This design was run with a modified .lib file in place of the original IHP SG13G2 PDK's. Gate delays, capacitances and power were changed (see the excerpt below), so these are not the results of the original IHP SG13G2. The PDK's .lef, .gds and wire RC files are unchanged.

<file path="config.mk">
export PLATFORM = ihp-sg13g2
export DESIGN_NAME = router_pkt_src
export DESIGN_NICKNAME = d
export VERILOG_FILES = /design/src/rtl/router_pkg.sv /design/src/rtl/router_tx_buf.sv /design/src/rtl/router_pkt_src.sv
export SDC_FILE = /design/constraint.sdc
export NUM_CORES = 1
export LEC_CHECK = 0
export BUFFER_PORTS_ARGS = -buffer_cell sg13g2_buf_4
export CORE_UTILIZATION = 65
export DETAILED_ROUTE_END_ITERATION = 16
export LIB_FILES = /design/modified/sg13g2_stdcell_typ_1p20V_25C.lib
export PLACE_DENSITY = 0.86
export SLEW_MARGIN = 30
export SYNTH_ARGS = -nofsm -noshare
export SYNTH_HDL_FRONTEND = slang
export SYNTH_SLANG_ARGS = --single-unit
</file>
<file path="constraint.sdc">
create_clock -name clk -period 3.05 [get_ports clk]
set_clock_uncertainty 0.05 [all_clocks]
set_input_delay 0.61 -clock clk [delete_from_list [all_inputs] [get_ports clk]]
set_output_delay 0.61 -clock clk [all_outputs]
set_load 0.005 [all_outputs]
</file>
<file path="src/rtl/router_pkg.sv">
// Shared types and helpers for the router packet source.
// Header byte layout: length in [7:2], destination port in [1:0].
package router_pkg;

    localparam int HDR_LEN_W  = 6;
    localparam int HDR_DEST_W = 2;

    localparam logic [HDR_DEST_W-1:0] DEST_INVALID = 2'd3;

    typedef enum logic [2:0] {
        ST_IDLE,
        ST_LOAD,
        ST_HDR,
        ST_PAY,
        ST_PAR,
        ST_GAP
    } src_state_e;

    function automatic logic [7:0] pack_hdr(input logic [HDR_LEN_W-1:0]  len,
                                            input logic [HDR_DEST_W-1:0] dest);
        return {len, dest};
    endfunction

endpackage

</file>
<file path="src/rtl/router_tx_buf.sv">
// 64x8 payload store: written sequentially while loading, read sequentially while sending.
// Read data is combinational from the read pointer; both pointers clear on command accept.
// No backpressure of its own: the caller gates wr_en and rd_adv.
module router_tx_buf (
    input  logic       clk,
    input  logic       rstn,
    input  logic       clr,
    input  logic       wr_en,
    input  logic [7:0] wr_data,
    input  logic       rd_adv,
    output logic [5:0] wr_ptr,
    output logic [5:0] rd_ptr,
    output logic [7:0] rd_data
);

    logic [7:0] mem_q [64];
    logic [5:0] wr_ptr_q, wr_ptr_d;
    logic [5:0] rd_ptr_q, rd_ptr_d;

    always_comb begin
        wr_ptr_d = wr_ptr_q;
        rd_ptr_d = rd_ptr_q;
        if (clr) begin
            wr_ptr_d = '0;
            rd_ptr_d = '0;
        end else begin
            if (wr_en)  wr_ptr_d = wr_ptr_q + 6'd1;
            if (rd_adv) rd_ptr_d = rd_ptr_q + 6'd1;
        end
    end

    always_ff @(posedge clk or negedge rstn) begin
        if (!rstn) begin
            wr_ptr_q <= '0;
            rd_ptr_q <= '0;
        end else begin
            wr_ptr_q <= wr_ptr_d;
            rd_ptr_q <= rd_ptr_d;
        end
    end

    // Storage needs no reset: stale bytes are unreachable once the pointers clear.
    always_ff @(posedge clk) begin
        if (wr_en) mem_q[wr_ptr_q] <= wr_data;
    end

    assign wr_ptr  = wr_ptr_q;
    assign rd_ptr  = rd_ptr_q;
    assign rd_data = mem_q[rd_ptr_q];

endmodule

</file>
<file path="src/rtl/router_pkt_src.sv">
// Store-and-forward packet source feeding the 1x3 router: command, payload load, then header/payload/parity.
// Header appears the cycle after the last payload byte is loaded; one beat per non-busy edge after that.
// busy freezes data_out/pkt_valid in place; cmd_ready only in IDLE, pl_ready only while loading.
module router_pkt_src
    import router_pkg::*;
#(
    parameter int MAX_LEN    = 63,
    parameter int GAP_CYCLES = 2
) (
    input  logic                  clk,
    input  logic                  rstn,
    input  logic                  cmd_valid,
    output logic                  cmd_ready,
    input  logic [HDR_DEST_W-1:0] cmd_dest,
    input  logic [HDR_LEN_W-1:0]  cmd_len,
    output logic                  cmd_err,
    input  logic [7:0]            pl_data,
    input  logic                  pl_valid,
    output logic                  pl_ready,
    input  logic                  busy,
    output logic                  pkt_valid,
    output logic [7:0]            data_out,
    output logic                  done
);

    localparam logic [6:0]       MAX_LEN_L = 7'(MAX_LEN);
    localparam int               GAP_W     = (GAP_CYCLES > 1) ? $clog2(GAP_CYCLES) : 1;
    localparam logic [GAP_W-1:0] GAP_LAST  = GAP_W'(GAP_CYCLES - 1);

    src_state_e            state_q, state_d;
    logic [HDR_DEST_W-1:0] dest_q, dest_d;
    logic [HDR_LEN_W-1:0]  len_q, len_d;
    logic [7:0]            par_q, par_d;
    logic [GAP_W-1:0]      gap_q, gap_d;
    logic [7:0]            data_out_q, data_out_d;
    logic                  pkt_valid_q, pkt_valid_d;
    logic                  cmd_err_q, cmd_err_d;
    logic                  done_q, done_d;

    logic       buf_clr, buf_wr, buf_rd;
    logic [5:0] wr_ptr, rd_ptr;
    logic [7:0] rd_data;
    logic       cmd_bad;
    logic       xfer;

    router_tx_buf u_buf (
        .clk     (clk),
        .rstn    (rstn),
        .clr     (buf_clr),
        .wr_en   (buf_wr),
        .wr_data (pl_data),
        .rd_adv  (buf_rd),
        .wr_ptr  (wr_ptr),
        .rd_ptr  (rd_ptr),
        .rd_data (rd_data)
    );

    assign cmd_bad = (cmd_dest == DEST_INVALID) || (cmd_len == '0) ||
                     ({1'b0, cmd_len} > MAX_LEN_L);
    assign xfer    = !busy;

    always_comb begin
        state_d     = state_q;
        dest_d      = dest_q;
        len_d       = len_q;
        par_d       = par_q;
        gap_d       = gap_q;
        data_out_d  = data_out_q;
        pkt_valid_d = pkt_valid_q;
        cmd_err_d   = 1'b0;
        done_d      = 1'b0;
        buf_clr     = 1'b0;
        buf_wr      = 1'b0;
        buf_rd      = 1'b0;

        case (state_q)
            ST_IDLE: begin
                if (cmd_valid) begin
                    if (cmd_bad) begin
                        cmd_err_d = 1'b1;
                    end else begin
                        dest_d  = cmd_dest;
                        len_d   = cmd_len;
                        par_d   = pack_hdr(cmd_len, cmd_dest);
                        buf_clr = 1'b1;
                        state_d = ST_LOAD;
                    end
                end
            end
            ST_LOAD: begin
                if (pl_valid) begin
                    buf_wr = 1'b1;
                    par_d  = par_q ^ pl_data;
                    if (wr_ptr == len_q - 6'd1) begin
                        data_out_d  = pack_hdr(len_q, dest_q);
                        pkt_valid_d = 1'b1;
                        state_d     = ST_HDR;
                    end
                end
            end
            ST_HDR: begin
                if (xfer) begin
                    data_out_d = rd_data;
                    buf_rd     = 1'b1;
                    state_d    = ST_PAY;
                end
            end
            ST_PAY: begin
                // rd_ptr counts bytes already presented; reaching len means the last one just went.
                if (xfer) begin
                    if (rd_ptr == len_q) begin
                        data_out_d  = par_q;
                        pkt_valid_d = 1'b0;
                        state_d     = ST_PAR;
                    end else begin
                        data_out_d = rd_data;
                        buf_rd     = 1'b1;
                    end
                end
            end
            ST_PAR: begin
                if (xfer) begin
                    done_d     = 1'b1;
                    data_out_d = '0;
                    gap_d      = '0;
                    state_d    = (GAP_CYCLES == 0) ? ST_IDLE : ST_GAP;
                end
            end
            ST_GAP: begin
                if (gap_q == GAP_LAST) state_d = ST_IDLE;
                else                   gap_d   = gap_q + GAP_W'(1);
            end
            default: state_d = ST_IDLE;
        endcase
    end

    always_ff @(posedge clk or negedge rstn) begin
        if (!rstn) begin
            state_q     <= ST_IDLE;
            dest_q      <= '0;
            len_q       <= '0;
            par_q       <= '0;
            gap_q       <= '0;
            data_out_q  <= '0;
            pkt_valid_q <= 1'b0;
            cmd_err_q   <= 1'b0;
            done_q      <= 1'b0;
        end else begin
            state_q     <= state_d;
            dest_q      <= dest_d;
            len_q       <= len_d;
            par_q       <= par_d;
            gap_q       <= gap_d;
            data_out_q  <= data_out_d;
            pkt_valid_q <= pkt_valid_d;
            cmd_err_q   <= cmd_err_d;
            done_q      <= done_d;
        end
    end

    assign cmd_ready = (state_q == ST_IDLE);
    assign pl_ready  = (state_q == ST_LOAD);
    assign pkt_valid = pkt_valid_q;
    assign data_out  = data_out_q;
    assign cmd_err   = cmd_err_q;
    assign done      = done_q;

endmodule

</file>
<file path="ihp-sg13g2_excerpts/config.mk">
# From ihp-sg13g2/config.mk (excerpt)
# A value set with ?= is a default, which the design's own settings replace.
export DONT_USE_CELLS += \
sg13g2_lgcp_1 \
sg13g2_sighold \
sg13g2_slgcp_1 \
sg13g2_dfrbp_2
export MIN_ROUTING_LAYER    ?= Metal2
export MAX_ROUTING_LAYER    ?= Metal5
</file>
<file path="ihp-sg13g2_excerpts/tech.lef">
# From ihp-sg13g2/lef/sg13g2_tech.lef (excerpt)
LAYER Metal2
  TYPE ROUTING ;
  DIRECTION VERTICAL ;
  PITCH 0.48 ;
  WIDTH 0.20 ;
END Metal2
LAYER Metal3
  TYPE ROUTING ;
  DIRECTION HORIZONTAL ;
  PITCH 0.42 ;
  WIDTH 0.20 ;
END Metal3
LAYER Metal4
  TYPE ROUTING ;
  DIRECTION VERTICAL ;
  PITCH 0.48 ;
  WIDTH 0.20 ;
END Metal4
LAYER Metal5
  TYPE ROUTING ;
  DIRECTION HORIZONTAL ;
  PITCH 0.42 ;
  WIDTH 0.20 ;
END Metal5
# From ihp-sg13g2/lef/sg13g2_stdcell.lef (excerpt)
SITE CoreSite
  CLASS CORE ;
  SIZE 0.48 BY 3.78 ;
END CoreSite
</file>
<file path="ihp-sg13g2_excerpts/setRC.tcl">
# From ihp-sg13g2/setRC.tcl (excerpt)
# Resistance in kohm and capacitance in pF, per um of wire. Final timing uses extracted values instead.
set_layer_rc -layer Metal2 -resistance 2.53519E-03 -capacitance 1.69121E-04
set_layer_rc -layer Metal3 -resistance 1.54329E-03 -capacitance 1.82832E-04
set_layer_rc -layer Metal4 -resistance 6.31424E-04 -capacitance 1.66454E-04
set_layer_rc -layer Metal5 -resistance 6.84051E-04 -capacitance 8.57431E-05
set_wire_rc -signal -resistance 2.07259E-03 -capacitance 1.73072E-04
set_wire_rc -clock -resistance 2.48603E-03 -capacitance 1.44812E-04
</file>
<file path="ihp-sg13g2_excerpts/modified/cells.lib">
/* modified .lib (not the original values) */
/* Excerpt of the modified library that the flow read. It holds, for a selection of cell families,
   the type with the most total area after synthesis of the first run. It also covers part of the
   worst setup path after synthesis of the first run. Delay tables are given for some arcs of that
   path, cut to the rows and columns near its slews and loads. Of an arc's conditions, only those
   that set its delay on the path are kept. The other tables are samples, cut to their first index
   points. Everything else is left out. */
/* /design/modified/sg13g2_stdcell_typ_1p20V_25C.lib (modified) */
library (sg13g2_stdcell_typ_1p20V_25C) {
  delay_model : table_lookup;
  capacitive_load_unit (1,pf);
  leakage_power_unit : "1pW";
  time_unit : "1ns";
  voltage_unit : "1V";
  input_threshold_pct_fall : 50;
  input_threshold_pct_rise : 50;
  nom_voltage : 1.2;
  output_threshold_pct_fall : 50;
  output_threshold_pct_rise : 50;
  slew_lower_threshold_pct_fall : 20;
  slew_lower_threshold_pct_rise : 20;
  slew_upper_threshold_pct_fall : 80;
  slew_upper_threshold_pct_rise : 80;
  power_lut_template (POWER_7x7ds1) {
    variable_1 : input_transition_time;
    variable_2 : total_output_net_capacitance;
  }
  lu_table_template (TIMING_DELAY_7x7ds1) {
    variable_1 : input_net_transition;
    variable_2 : total_output_net_capacitance;
  }
  power_lut_template (passive_POWER_7x1ds1) {
    variable_1 : input_transition_time;
  }
  cell (sg13g2_a221oi_1) {
    area : 14.5152;
    cell_leakage_power : 80.5066;
    pin (Y) {
      direction : "output";
      function : "!((A1*A2)+(B1*B2)+C1)";
      timing () {
        related_pin : "A1";
        timing_sense : negative_unate;
        timing_type : combinational;
        cell_rise (TIMING_DELAY_7x7ds1) {
          index_1 ("0.0186, 0.0966, 0.174");
          index_2 ("0.001, 0.0234");
          values ( \
            "0.064074, 0.18441", \
            "0.0810822, 0.20268", \
            "0.0928866, 0.216452" \
          );
        }
      }
    }
    pin (A1) {
      direction : "input";
      capacitance : 0.00272923;
      rise_capacitance : 0.00270595;
      fall_capacitance : 0.0027525;
    }
    pin (A2) {
      direction : "input";
      capacitance : 0.00276227;
      rise_capacitance : 0.0028067;
      fall_capacitance : 0.00271785;
    }
    pin (B1) {
      direction : "input";
      capacitance : 0.00269057;
      rise_capacitance : 0.00268291;
      fall_capacitance : 0.00269822;
    }
    pin (B2) {
      direction : "input";
      capacitance : 0.00277894;
      rise_capacitance : 0.00283843;
      fall_capacitance : 0.00271946;
    }
    pin (C1) {
      direction : "input";
      capacitance : 0.00262743;
      rise_capacitance : 0.0026987;
      fall_capacitance : 0.00255616;
    }
  }
  cell (sg13g2_and2_1) {
    area : 9.072;
    cell_leakage_power : 83.9421;
    pin (X) {
      direction : "output";
      function : "(A*B)";
      timing () {
        related_pin : "A";
        timing_sense : positive_unate;
        timing_type : combinational;
        cell_rise (TIMING_DELAY_7x7ds1) {
          index_1 ("0.0186, 0.0966, 0.174");
          index_2 ("0.001, 0.0234");
          values ( \
            "0.0490601, 0.0999607", \
            "0.0728805, 0.124501", \
            "0.0885121, 0.140744" \
          );
        }
      }
    }
    pin (A) {
      direction : "input";
      capacitance : 0.00200862;
      rise_capacitance : 0.00201005;
      fall_capacitance : 0.00200718;
    }
    pin (B) {
      direction : "input";
      capacitance : 0.00200353;
      rise_capacitance : 0.00204571;
      fall_capacitance : 0.00196136;
    }
  }
  cell (sg13g2_buf_4) {
    area : 14.5152;
    pin (X) {
      direction : "output";
      function : "A";
      timing () {
        related_pin : "A";
        timing_sense : positive_unate;
        timing_type : combinational;
        cell_rise (TIMING_DELAY_7x7ds1) {
          index_1 ("0.0186, 0.0966");
          index_2 ("0.001, 0.0936");
          values ( \
            "0.0488953, 0.101066", \
            "0.0776678, 0.130654" \
          );
        }
      }
    }
    pin (A) {
      direction : "input";
      capacitance : 0.00251746;
      rise_capacitance : 0.00262426;
      fall_capacitance : 0.00241067;
    }
  }
  cell (sg13g2_buf_8) {
    area : 23.5872;
    cell_leakage_power : 436.395;
    pin (X) {
      direction : "output";
      function : "A";
      internal_power () {
        related_pin : "A";
        rise_power (POWER_7x7ds1) {
          index_1 ("0.0186, 0.0966, 0.174");
          index_2 ("0.001, 0.1872, 0.312");
          values ( \
            "0.024727, 0.027555, 0.0276981", \
            "0.0242399, 0.0261968, 0.0268734", \
            "0.0245443, 0.0257872, 0.0259417" \
          );
        }
      }
    }
    pin (A) {
      direction : "input";
      capacitance : 0.00582473;
      rise_capacitance : 0.00592202;
      fall_capacitance : 0.00572745;
    }
  }
  cell (sg13g2_dfrbpq_1) {
    area : 48.9888;
    cell_leakage_power : 454.359;
    pin (Q) {
      direction : "output";
      function : "IQ";
      timing () {
        related_pin : "CLK";
        timing_sense : non_unate;
        timing_type : rising_edge;
        cell_rise (TIMING_DELAY_7x7ds1) {
          index_1 ("0.0186, 0.0966");
          index_2 ("0.001, 0.0234");
          values ( \
            "0.165691, 0.234849", \
            "0.205516, 0.275284" \
          );
        }
      }
    }
    pin (CLK) {
      direction : "input";
      capacitance : 0.00274198;
      rise_capacitance : 0.00293966;
      fall_capacitance : 0.00251136;
      internal_power () {
        rise_power (passive_POWER_7x1ds1) {
          index_1 ("0.0186, 0.0966, 0.174");
          values ( \
            "0.00872697, 0.0084218, 0.00844265" \
          );
        }
      }
    }
    pin (D) {
      direction : "input";
      capacitance : 0.00140542;
      rise_capacitance : 0.00139543;
      fall_capacitance : 0.00141542;
    }
    pin (RESET_B) {
      direction : "input";
      capacitance : 0.00503579;
      rise_capacitance : 0.00504562;
      fall_capacitance : 0.0050276;
    }
    ff (IQ,IQN) {
      clear : "RESET_B'";
      clocked_on : "CLK";
      next_state : "D";
    }
  }
  cell (sg13g2_inv_1) {
    area : 5.4432;
    cell_leakage_power : 38.432;
    pin (Y) {
      direction : "output";
      function : "!(A)";
      timing () {
        related_pin : "A";
        timing_sense : negative_unate;
        timing_type : combinational;
        cell_fall (TIMING_DELAY_7x7ds1) {
          index_1 ("0.0186, 0.0966, 0.174");
          index_2 ("0.001, 0.0234");
          values ( \
            "0.0212757, 0.0771986", \
            "0.0424621, 0.1261", \
            "0.0539353, 0.162528" \
          );
        }
      }
    }
    pin (A) {
      direction : "input";
      capacitance : 0.00192119;
      rise_capacitance : 0.00195586;
      fall_capacitance : 0.00188653;
    }
  }
  cell (sg13g2_mux2_1) {
    area : 18.144;
    cell_leakage_power : 110.853;
    pin (X) {
      direction : "output";
      function : "(!S*A0)+(S*A1)";
      timing () {
        related_pin : "S";
        timing_sense : negative_unate;
        timing_type : combinational;
        when : "(A0 * !A1)";
        cell_fall (TIMING_DELAY_7x7ds1) {
          index_1 ("0.0186, 0.0966");
          index_2 ("0.001, 0.0234, 0.039");
          values ( \
            "0.0942528, 0.139185, 0.163751", \
            "0.116955, 0.161838, 0.186487" \
          );
        }
      }
      internal_power () {
        related_pin : "S";
        rise_power (POWER_7x7ds1) {
          index_1 ("0.0186, 0.0966");
          index_2 ("0.001, 0.0234");
          values ( \
            "0.00535529, 0.00557985", \
            "0.0053014, 0.00551457" \
          );
        }
      }
    }
    pin (A0) {
      direction : "input";
      capacitance : 0.00269713;
      rise_capacitance : 0.00273832;
      fall_capacitance : 0.00265594;
    }
    pin (A1) {
      direction : "input";
      capacitance : 0.00279807;
      rise_capacitance : 0.00283909;
      fall_capacitance : 0.00275705;
    }
    pin (S) {
      direction : "input";
      capacitance : 0.0048988;
      rise_capacitance : 0.00494369;
      fall_capacitance : 0.00485391;
    }
  }
  cell (sg13g2_nand2_1) {
    area : 7.2576;
    cell_leakage_power : 63.3716;
    pin (Y) {
      direction : "output";
      function : "!(A*B)";
    }
    pin (A) {
      direction : "input";
      capacitance : 0.00196243;
      rise_capacitance : 0.0019908;
      fall_capacitance : 0.00193407;
    }
    pin (B) {
      direction : "input";
      capacitance : 0.00202512;
      rise_capacitance : 0.0021053;
      fall_capacitance : 0.00194494;
    }
  }
  cell (sg13g2_nand3_1) {
    area : 9.072;
    pin (Y) {
      direction : "output";
      function : "!(A*B*C)";
      timing () {
        related_pin : "B";
        timing_sense : negative_unate;
        timing_type : combinational;
        cell_fall (TIMING_DELAY_7x7ds1) {
          index_1 ("0.0186, 0.0966");
          index_2 ("0.001, 0.0234, 0.039");
          values ( \
            "0.0426518, 0.150914, 0.225315", \
            "0.0634407, 0.178452, 0.253228" \
          );
        }
      }
    }
    pin (A) {
      direction : "input";
      capacitance : 0.00195824;
      rise_capacitance : 0.0019827;
      fall_capacitance : 0.00193378;
    }
    pin (B) {
      direction : "input";
      capacitance : 0.00204645;
      rise_capacitance : 0.00211814;
      fall_capacitance : 0.00197477;
    }
    pin (C) {
      direction : "input";
      capacitance : 0.00202584;
      rise_capacitance : 0.00210817;
      fall_capacitance : 0.0019435;
    }
  }
  cell (sg13g2_nor2_1) {
    area : 7.2576;
    cell_leakage_power : 38.1448;
    pin (Y) {
      direction : "output";
      function : "!(A+B)";
    }
    pin (A) {
      direction : "input";
      capacitance : 0.00215888;
      rise_capacitance : 0.00213865;
      fall_capacitance : 0.00217912;
    }
    pin (B) {
      direction : "input";
      capacitance : 0.00207253;
      rise_capacitance : 0.00212487;
      fall_capacitance : 0.00202019;
    }
  }
  cell (sg13g2_nor3_1) {
    area : 9.072;
    pin (Y) {
      direction : "output";
      function : "!(A+B+C)";
      timing () {
        related_pin : "B";
        timing_sense : negative_unate;
        timing_type : combinational;
        cell_rise (TIMING_DELAY_7x7ds1) {
          index_1 ("0.0186, 0.0966");
          index_2 ("0.001, 0.0234");
          values ( \
            "0.0649092, 0.24585", \
            "0.0877994, 0.271994" \
          );
        }
      }
      timing () {
        related_pin : "C";
        timing_sense : negative_unate;
        timing_type : combinational;
        cell_rise (TIMING_DELAY_7x7ds1) {
          index_1 ("0.0186, 0.0966");
          index_2 ("0.001, 0.0234");
          values ( \
            "0.0500227, 0.232872", \
            "0.0727345, 0.259641" \
          );
        }
      }
    }
    pin (A) {
      direction : "input";
      capacitance : 0.0021378;
      rise_capacitance : 0.00210879;
      fall_capacitance : 0.00216679;
    }
    pin (B) {
      direction : "input";
      capacitance : 0.0021458;
      rise_capacitance : 0.00213898;
      fall_capacitance : 0.00215263;
    }
    pin (C) {
      direction : "input";
      capacitance : 0.00205812;
      rise_capacitance : 0.00211309;
      fall_capacitance : 0.00200315;
    }
  }
  cell (sg13g2_o21ai_1) {
    area : 9.072;
    cell_leakage_power : 65.8528;
    pin (Y) {
      direction : "output";
      function : "!((A1+A2)*B1)";
      timing () {
        related_pin : "A1";
        timing_sense : negative_unate;
        timing_type : combinational;
        cell_rise (TIMING_DELAY_7x7ds1) {
          index_1 ("0.0186, 0.0966");
          index_2 ("0.001, 0.0234, 0.039");
          values ( \
            "0.046789, 0.156539, 0.231689", \
            "0.0667438, 0.179222, 0.25457" \
          );
        }
      }
    }
    pin (A1) {
      direction : "input";
      capacitance : 0.00333783;
      rise_capacitance : 0.00342954;
      fall_capacitance : 0.00324613;
    }
    pin (A2) {
      direction : "input";
      capacitance : 0.00330719;
      rise_capacitance : 0.00349226;
      fall_capacitance : 0.00312212;
    }
    pin (B1) {
      direction : "input";
      capacitance : 0.00317753;
      rise_capacitance : 0.00326662;
      fall_capacitance : 0.00308844;
    }
  }
  cell (sg13g2_or2_1) {
    area : 9.072;
    cell_leakage_power : 47.1069;
    pin (X) {
      direction : "output";
      function : "(A+B)";
      timing () {
        related_pin : "A";
        timing_sense : positive_unate;
        timing_type : combinational;
        cell_rise (TIMING_DELAY_7x7ds1) {
          index_1 ("0.0186, 0.0966");
          index_2 ("0.001, 0.0234, 0.039");
          values ( \
            "0.0332564, 0.0721812, 0.0978067", \
            "0.0551829, 0.0944165, 0.120073" \
          );
        }
      }
    }
    pin (A) {
      direction : "input";
      capacitance : 0.00202437;
      rise_capacitance : 0.00201663;
      fall_capacitance : 0.00203212;
    }
    pin (B) {
      direction : "input";
      capacitance : 0.00188364;
      rise_capacitance : 0.00192615;
      fall_capacitance : 0.00184112;
    }
  }
  cell (sg13g2_tiehi) {
    area : 7.2576;
    cell_leakage_power : 29.6137;
    pin (L_HI) {
      direction : "output";
      function : "1";
    }
  }
  cell (sg13g2_xnor2_1) {
    area : 14.5152;
    cell_leakage_power : 122.703;
    pin (Y) {
      direction : "output";
      function : "!(A^B)";
      timing () {
        related_pin : "A";
        timing_sense : non_unate;
        timing_type : combinational;
        cell_rise (TIMING_DELAY_7x7ds1) {
          index_1 ("0.0186, 0.0966");
          index_2 ("0.001, 0.0234, 0.039");
          values ( \
            "0.041341, 0.141675, 0.210024", \
            "0.0622727, 0.166123, 0.234748" \
          );
        }
      }
    }
    pin (A) {
      direction : "input";
      capacitance : 0.0037666;
      rise_capacitance : 0.00378884;
      fall_capacitance : 0.00374436;
    }
    pin (B) {
      direction : "input";
      capacitance : 0.00340917;
      rise_capacitance : 0.00342344;
      fall_capacitance : 0.0033949;
    }
  }
}
</file>
Results with the modified .lib:
======== Word level (Yosys, flattened, before mapping) ========
Memories as Yosys holds them, arrays and structs flattened.
Index checks and enable logic that the tools add are counted.
operators by class
  muxes and demuxes ....................... 48
  bitwise gates (word level) .............. 2
  reduce and logical (&&, ||, !) cells .... 15
  eq/ne operators ......................... 17
  $add $sub $neg .......................... 4
operators with widths
  operator                                             number
  2-to-1 mux 8 bit                                     9
  one-hot mux 8 bit (4 select lines)                   1
  2-to-1 mux 3 bit                                     9
  2-to-1 mux 6 bit                                     4
  2-to-1 mux 1 bit                                     20
  one-hot mux 3 bit (6 select lines)                   1
  inequality test 2 bit, second input constant         8
  one-hot mux 8 bit (2 select lines)                   1
  adder 6 x 1 -> 6 bit, second input constant          2
  equality test 6 bit                                  2
  nonzero test 2 bit                                   5
  AND reduction 9 bit                                  1
  bitwise XOR 8 bit                                    1
  equality test 3 x 2 -> 1 bit, second input constant  2
  equality test 3 bit, second input constant           2
  zero test 6 bit                                      1
  one-hot mux 1 bit (2 select lines)                   3
  AND reduction 6 bit                                  1
  subtractor 6 x 1 -> 6 bit, second input constant     1
  AND reduction 5 bit                                  1
  AND reduction 4 bit                                  1
  nonzero test 4 bit                                   1
  equality test 3 x 1 -> 1 bit, second input constant  1
  zero test 3 bit                                      1
  other kinds (7)                                      7
storage, ports and cells
  word-level logic and storage cells ...... 98
  memories kept ........................... 1
  register bits after elaboration ......... 43
  bits in writable memories ............... 512
  output and inout port bits .............. 13
memory list
  memory       depth  bits a word  rd ports  clocked after Yosys merged registers in  wr ports  line                 RTL
  u_buf.mem_q  64     8            1         0                                        1         router_tx_buf.sv:16  logic [7:0] mem_q [64];

======== Logic depth before layout (Yosys ltp) ========
Gate-level depths: netlist of the first run.
  depth in word-level cells ............... 6
  mapped depth ............................ 12
  depth with buffers taken out ............ 8

======== By module ========
Synthesis of the first run repeated with hierarchy kept, for this count alone.
second synthesis, totals
  cells, all modules ...................... 1924
  area, all modules ....................... 49430.3 sq um
by module, submodules not included
  module          area each (sq um)  cells each  instances
  router_tx_buf   45952.6            1712        1
  router_pkt_src  3477.7             212         1

======== Worst setup path after synthesis of the first run ========
No wires, ideal clock.
  path kind ............................... in2reg
  start ................................... in pl_valid
  end ..................................... mem u_buf.mem_q[63][0]
  path buffers ............................ 3
  data required time ...................... 2.875 ns
  path slack .............................. 1.723 ns
  arrival time ............................ 1.152 ns
  stages .................................. 8
  cell sequence ........................... inv_1 nor3_1 buf_4 nand3_1 buf_2 nor3_1 buf_4 mux2_1
between the ends
  longest elaborated chain between the ends .. 4
ends and longest elaborated chain
  what                                    line                  RTL
  start, declared                         router_pkt_src.sv:18  input logic pl_valid,
  2-to-1 mux 1 bit                        router_pkt_src.sv:91  if (pl_valid) begin
  2-to-1 mux 1 bit                        router_pkt_src.sv:76  case (state_q)
  2-to-1 mux 1 bit                        router_tx_buf.sv:44   if (wr_en) mem_q[wr_ptr_q] <= wr_data;
  2-to-1 mux 1 bit (not written as such)  router_tx_buf.sv:44
  end, declared                           router_tx_buf.sv:16
Every way passes these cells.

======== Worst setup path in the final report of the first run ========
  start ................................... in pl_valid
  end ..................................... mem u_buf.mem_q[59][5]
Same word-level chain as after synthesis.

======== Cells and area after synthesis of the first run, for the excerpt's cell types ========
cells by type
  library cell                   number  area of all instances (sq um)
  dfrbpq_1                       555     27188.8
  mux2_1                         561     10178.8
  buf_8                          45      1061.4
  buf_4                          51      740.3
  o21ai_1                        66      598.8
  nor2_1                         81      587.9
  a221oi_1                       24      348.4
  nand2_1                        44      319.3
  xnor2_1                        19      275.8
  nand3_1                        28      254.0
  nor3_1                         16      145.2
  inv_1                          22      119.8
  and2_1                         11      99.8
  or2_1                          6       54.4
  tiehi                          1       7.3
  types not in the excerpt (22)  430     7329.1
  total                          1960    49308.9

======== Cell delays on the worst setup path before layout of the first run ========
No wires, ideal clock.
launch
  path kind ............................... in2reg
  input arrival ........................... 0.6100 ns
arc by arc
  library cell  arc     edge in and out  input slew (ns)  load capacitance (pF)  cell delay (ns)  arrival at the output (ns)
  inv_1         A -> Y  rise -> fall     0.0000           0.0041                 0.0230           0.6330
  nor3_1        B -> Y  fall -> rise     0.0169           0.0026                 0.0775           0.7106
  buf_4         A -> X  rise -> rise     0.0668           0.0222                 0.0787           0.7893
  nand3_1       B -> Y  rise -> fall     0.0283           0.0018                 0.0489           0.8382
  buf_2         A -> X  fall -> fall     0.0347           0.0135                 0.0589           0.8971
  nor3_1        C -> Y  fall -> rise     0.0236           0.0026                 0.0648           0.9619
  buf_4         A -> X  rise -> rise     0.0676           0.0396                 0.0889           1.0508
  mux2_1        S -> X  rise -> fall     0.0394           0.0014                 0.1011           1.1519
end of the path
  arrival time ............................ 1.1519 ns
  data required time ...................... 2.8746 ns
  path slack .............................. 1.7227 ns

Results with the modified .lib:
==> impl_metrics.env, run 1 <==
export IMPL_finalMaxSlewViolations=0
export IMPL_cts_sinks=555
export IMPL_num_rows=72
export IMPL_post_synth_top_count_cell="mux2_1"
export IMPL_diodes=0
export IMPL_synth_area_per_cell_sq_um=25.2
export IMPL_clock_fmax_mhz=456
export IMPL_antenna_left=0
export IMPL_n_fill_cell=2628
export IMPL_fin_tns_setup_ns=0
export IMPL_start_kind="input pin"
export IMPL_vias_per_cell=6.64
export IMPL_htreeDepth=4
export IMPL_synth_comb_area_leader="multiplexers"
export IMPL_switching_share_pct=24.8
export IMPL_setup_viol=0
export IMPL_layout_cells_non_filler=2534
export IMPL_min_path_cells=1
export IMPL_relSlewSlack_pct=69.9
export IMPL_nets=2546
export IMPL_gp_congestion=0.506
export IMPL_post_cts_setup_buffers=0
export IMPL_rr_worst_depth=5
export IMPL_final_area_sq_mm=0.0562
export IMPL_cp_arrival_ns=2.25
export IMPL_drt_pass1_iterations=5
export IMPL_fin_crit_ns=2.19
export IMPL_multi_input_area_sq_mm=0.0190
export IMPL_grt_pass1_vias=17552
export IMPL_p_seq_share_pct=50.7
export IMPL_period_share_pct=71.8
export IMPL_tritoncts="built"
export IMPL_synthXorXnorAreaFrac_pct=0.677
export IMPL_die_height_um=310
export IMPL_place_hpwl_mm=66.6
export IMPL_synth_seq_cells=555
export IMPL_synthMuxAreaShare_pct=29.5
export IMPL_num_vias=16832
export IMPL_ys_warnings_count=1
export IMPL_critPathMaxFanout=8
export IMPL_area_growth_pct=14.0
export IMPL_synth_common_cells="mux2_1 (561), dfrbpq_1 (555), mux4_1 (115)"
export IMPL_p_clk_share_pct=28.8
export IMPL_clockRootBuffer="buf_8"
export IMPL_synth_area_leader_cell="dfrbpq_1"
export IMPL_hold_buffers=0
export IMPL_syn_inst=1960
export IMPL_place_inst=2436
export IMPL_grt_max_degree=17
export IMPL_drc_errors=0
export IMPL_timing_rr_end="u_buf.mem_q[59][5]$_DFFE_PP_"
export IMPL_drv_fanout=1
export IMPL_start_util_pct=65.9
export IMPL_synth_seq_area_share_pct=55.1
export IMPL_pwr_density_cell_mw_per_mm2=313
export IMPL_num_io_pins=34
export IMPL_rsz0062_at_grt="false"
export IMPL_rr_startpoint="state_q[1]$_DFFE_PN0P_"
export IMPL_drtIter0Drc=1251
export IMPL_place_area_sq_mm=0.0518
export IMPL_status="finished with violations"
export IMPL_hp_start="u_buf.mem_q[58][2]$_DFFE_PP_"
export IMPL_antenna_found_initial=0
export IMPL_regToRegSetupSlack_ns=0.97
export IMPL_netlist_area_sq_mm=0.0493
export IMPL_synth_area_leaders="dfrbpq_1 (55%), mux2_1 (21%), mux4_1 (8.9%), buf_8 (2.2%), buf_4 (1.5%)"
export IMPL_clk_pin_slew_ns=0.02
export IMPL_io_buffers=33
export IMPL_synth_compound_area_share_pct=3.11
export IMPL_register_area_sq_mm=0.0272
export IMPL_hold_end="u_buf.mem_q[58][2]$_DFFE_PP_"
export IMPL_clock_latency_ns=0.24
export IMPL_synth_simple_area_share_pct=5.20
export IMPL_worst_slew_pin_slew_ns=0.754
export IMPL_overflow=0
export IMPL_die_area_sq_mm=0.0964
export IMPL_ys_types=37
export IMPL_postCtsResizedCells=0
export IMPL_fin_ws_ns=0.859
export IMPL_grtUsageTotal_pct=12.5
export IMPL_max_cap_violations=0
export IMPL_hold_class="reg2reg"
export IMPL_irDropWorstVdd_mv=8.16
export IMPL_cp_end_kind="flip-flop"
export IMPL_p_sw_mw=4.36
export IMPL_cts_buffer_depth=3
export IMPL_cts_buffers=87
export IMPL_taps=0
export IMPL_drive_gt1_share_pct=6.91
export IMPL_synth_top_area_share_pct=55.1
export IMPL_worstSetupPathType="in2reg"
export IMPL_p_leak_nw=929
export IMPL_avgRoutedWirePerCell_um=37.0
export IMPL_grt_pass1_wl_mm=140
export IMPL_place_ws_ns=0.650
export IMPL_finalHoldViolations=0
export IMPL_violations="fanout limit"
export IMPL_p_int_mw=13.2
export IMPL_worst_ep_required_time_ns=3.11
export IMPL_die_x_um=310
export IMPL_synthFlopType="dfrbpq_1"
export IMPL_finalPower_mw=17.6
export IMPL_p_comb_share_pct=20.5
export IMPL_wirelength_mm=93.7
export IMPL_coreArea_sq_mm=0.0749
flip-flops by register name (all words and copies together) (netlist names), 2 cells and up:
register and flops:
u_buf.mem_q 512, data_out 8, par_q 8, len_q 6
u_buf.rd_ptr 6, u_buf.wr_ptr 6, state_q 3, dest_q 2
layer usage:
metal	up-vias	wire length, um	GRT usage (%)
Metal1	8197	-	-
Metal2	7989	46800	30.5
Metal3	631	41500	19.8
Metal4	15	5290	0.899
Metal5	-	90	0
cells by family (layout without fill, tap and decap cells):
kind of cell              after synthesis  after routing
AOI/OAI and AO/OA                     146            146
DFF                                   555            555
buffers and inverters                 268            331
xor gates and xnor gates               23             23
and+or+nand+nor                       291            291
other                                   1            512
muxes                                 676            676
worst max-delay path by stage:
stage                         from                            to  slack [ns]  cells after the start
after global placement    pl_valid  u_buf.mem_q[31][5]$_DFFE_PP_        0.69                      6
after CTS                 pl_valid  u_buf.mem_q[43][2]$_DFFE_PP_        0.89                      6
final                     pl_valid  u_buf.mem_q[59][5]$_DFFE_PP_        0.86                      6
after floorplan           pl_valid  u_buf.mem_q[63][0]$_DFFE_PP_        1.72                      8
after detailed placement  pl_valid  u_buf.mem_q[58][1]$_DFFE_PP_        0.65                      6
after global routing      pl_valid  u_buf.mem_q[43][1]$_DFFE_PP_        0.78                      6
cell type report:
cell class	instances	share of cell area [%]
sequential	555	48.4
multi-input combinational	1136	33.8
tie	512	6.61
clock inverter	1	0.0323
inverter	25	0.258
clock buffer	97	7.79
timing repair buffer	208	3.12
power groups by stage:
stage	Sequential [mW]	Clock (mW)	Combinational, mW
final	8.90	5.06	3.61
after global routing	8.94	5.31	3.85
after CTS	8.89	5.05	3.53
after detailed placement	8.93	0	3.48
after global placement	8.89	0	3.42
after floorplan	8.76	0	2.71
worst max-delay path, stage by stage:
cell and delay [ns]:
buf_4 0.05, inv_1 0.03, nor3_1 0.40, nand4_1 0.43, nor2_1 0.54, mux2_1 0.18
per-stage QoR:
step | utilization [%] | hold WS [ns]
6_report | 75.1 | 0.233
5_1_grt | 75.1 | 0.244
4_1_cts | 75.1 | 0.237
3_5_place_dp | 69.2 | 0.215
3_3_place_gp | 69.2 | 0.215
2_1_floorplan | - | 0.203
placed cells by master, fill, tap and decap left out, drive strengths merged, types with 6 or more instances in the layout:
cell	n
inv	26
buf	305
nor4	6
o21ai	66
dfrbpq	555
mux2	561
a21oi	19
xnor2	19
or2	6
nand2	45
nor3	18
nand4	8
nand2b	35
tiehi	512
nand3	28
nor2	115
a21o	8
a221oi	24
mux4	115
nor2b	9
and2	11
a22oi	29
Power figures use the tool's default switching activity.
==> run 2: changes to the inputs <==
- CORE_UTILIZATION: 65 -> 56
- PLACE_DENSITY: 0.86 -> 0.78
- clock period: 3.05 -> 1.8 ns (I/O delays scaled with it)
Results with the modified .lib:
==> impl_metrics.env, run 2 (synthesis results as in run 1) <==
export IMPL_grtUsageTotal_pct=11.1
export IMPL_p_leak_nw=1300
export IMPL_most_common_layout_cells="mux2_1 (561), dfrbpq_1 (555), tiehi (512)"
export IMPL_n_fill_cell=3748
export IMPL_die_area_sq_mm=0.110
export IMPL_fin_tns_setup_ns=0
export IMPL_num_io_pins=34
export IMPL_finalMaxSlewViolations=0
export IMPL_register_area_sq_mm=0.0272
export IMPL_hold_buffers=0
export IMPL_cts_buffer_depth=3
export IMPL_worstSetupPathType="reg2reg"
export IMPL_setup_viol=0
export IMPL_clock_fmax_mhz=583
export IMPL_critPathMaxFanout=8
export IMPL_die_x_um=332
export IMPL_diodes=0
export IMPL_max_cap_violations=0
export IMPL_rsz0062_at_grt="false"
export IMPL_wirelength_mm=94.8
export IMPL_wl_metal4_mm=3.11
export IMPL_coreArea_sq_mm=0.0873
export IMPL_drv_fanout=1
export IMPL_start_kind="flip-flop"
export IMPL_antenna_left=0
export IMPL_avgRoutedWirePerCell_um=36.4
export IMPL_whs_ns=0.235
export IMPL_taps=0
export IMPL_mostFrequentLayoutCell="mux2_1"
export IMPL_irDropWorstVdd_mv=12.2
export IMPL_clock_latency_ns=0.19
export IMPL_multi_input_area_sq_mm=0.0190
export IMPL_overflow=0
export IMPL_status="finished with violations"
export IMPL_worst_ep_required_time_ns=1.82
export IMPL_worst_slew_pin_slew_ns=0.403
export IMPL_pwr_density_cell_mw_per_mm2=527
export IMPL_htreeDepth=4
export IMPL_place_hpwl_mm=70.2
export IMPL_grt_max_degree=17
export IMPL_start_util_pct=56.5
export IMPL_drive_gt1_share_pct=7.57
export IMPL_drt_pass1_iterations=4
export IMPL_clockRootBuffer="buf_16"
export IMPL_io_buffers=33
export IMPL_grt_pass1_vias=17850
export IMPL_vias_per_cell=6.43
export IMPL_relSlewSlack_pct=83.9
export IMPL_period_share_pct=95.4
export IMPL_tritoncts="built"
export IMPL_largest_register_ffs=512
export IMPL_num_rows=78
export IMPL_area_growth_pct=15.1
export IMPL_cp_arrival_ns=1.74
export IMPL_grt_pass1_wl_mm=140
export IMPL_die_height_um=332
export IMPL_num_vias=16731
export IMPL_metal2_length_mm=50.2
export IMPL_antenna_found_initial=0
export IMPL_clk_pin_slew_ns=0.02
export IMPL_finalHoldViolations=0
export IMPL_nets=2616
export IMPL_cts_buffers=87
export IMPL_drc_errors=0
export IMPL_hold_class="reg2reg"
export IMPL_fin_crit_ns=1.72
export IMPL_violations="fanout limit"
export IMPL_route_metal3_wl_mm=41.4
export IMPL_gp_congestion=0.495
export IMPL_cts_sinks=555
export IMPL_drtIter0Drc=896
export IMPL_cp_end_kind="flip-flop"
export IMPL_regMostFlops="u_buf.mem_q"
[run 2: cell types whose count changed in the layout (fill, tap and decap cells not counted)]
cell	before	now
buf_8	1	0
buf_16	96	97
buf_2	3	24
buf_1	172	221
nor4_1	6	5
nor4_2	0	1
[run 2: per-stage QoR]
stage / cells / utilization [%] / setup WS (ns) / area [sq um] / power [mW]
final: 2604 / 65.0 / 0.0837 / 56800 / 29.9
after global routing: 2604 / 65.0 / 0.0215 / 56800 / 30.9
after CTS: 2604 / 65.0 / 0.104 / 56800 / 29.8
after detailed placement: 2506 / 59.9 / 0.0946 / 52300 / 21.2
after global placement: 2506 / 59.9 / 0.124 / 52300 / 21.1
after floorplan: 2471 / - / 0.723 / 53000 / 19.4
[run 2: area by class of cell]
class	instances	share of cell area (%)
clock inverter	1	0.0320
sequential	555	47.9
inverter	25	0.256
multi-input combinational	1136	33.5
clock buffer	97	7.75
timing repair buffer	278	4.05
tie	512	6.55
[run 2: metal layers]
| layer | GRT usage (%) | part of all wire (%) | up-vias |
|---|---|---|---|
| Metal5 | 0 | 0.061 | - |
| Metal4 | 0.683 | 3.3 | 6 |
| Metal3 | 17.4 | 44 | 360 |
| Metal2 | 27.1 | 53 | 8004 |
| Metal1 | - | - | 8361 |
[run 2: critical path, stage by stage (launching register included)]
cell,delay (ns)
dfrbpq_1,0.38
inv_1,0.40
nand2_1,0.13
nor2_1,0.06
a221oi_1,0.10
a221oi_1,0.07
nor4_1,0.31
a21o_1,0.08
[run 2: report_power, final]
part | internal (mW) | switching (mW)
registers | 14.6 | 0.562
clock network | 5.26 | 3.36
logic | 2.64 | 3.52
total | 22.5 | 7.45
[run 2: final timing paths]
path / from / endpoint / slack (ns) / cells past startpoint
worst max-delay path: u_buf.rd_ptr[2]$_DFFE_PN0P_ / data_out[0]$_DFFE_PN0P_ / 0.08 / 7
worst max register to register: u_buf.rd_ptr[2]$_DFFE_PN0P_ / data_out[0]$_DFFE_PN0P_ / 0.08 / 7
max in group asynchronous: rstn / u_buf.wr_ptr[0]$_DFFE_PN0P_ / 1.02 / 3
worst min register to register: u_buf.mem_q[14][3]$_DFFE_PP_ / u_buf.mem_q[14][3]$_DFFE_PP_ / 0.24 / 1
min in group asynchronous: rstn / cmd_err$_DFF_PN0_ / 0.30 / 1
worst min-delay path: u_buf.mem_q[14][3]$_DFFE_PP_ / u_buf.mem_q[14][3]$_DFFE_PP_ / 0.24 / 1
[run 2: timing repair]
item / 4_1_cts / 5_1_grt
endpoints found under the setup margin: 0 / 2
setup buffers: 0 / 0
resized for setup: 0 / 2
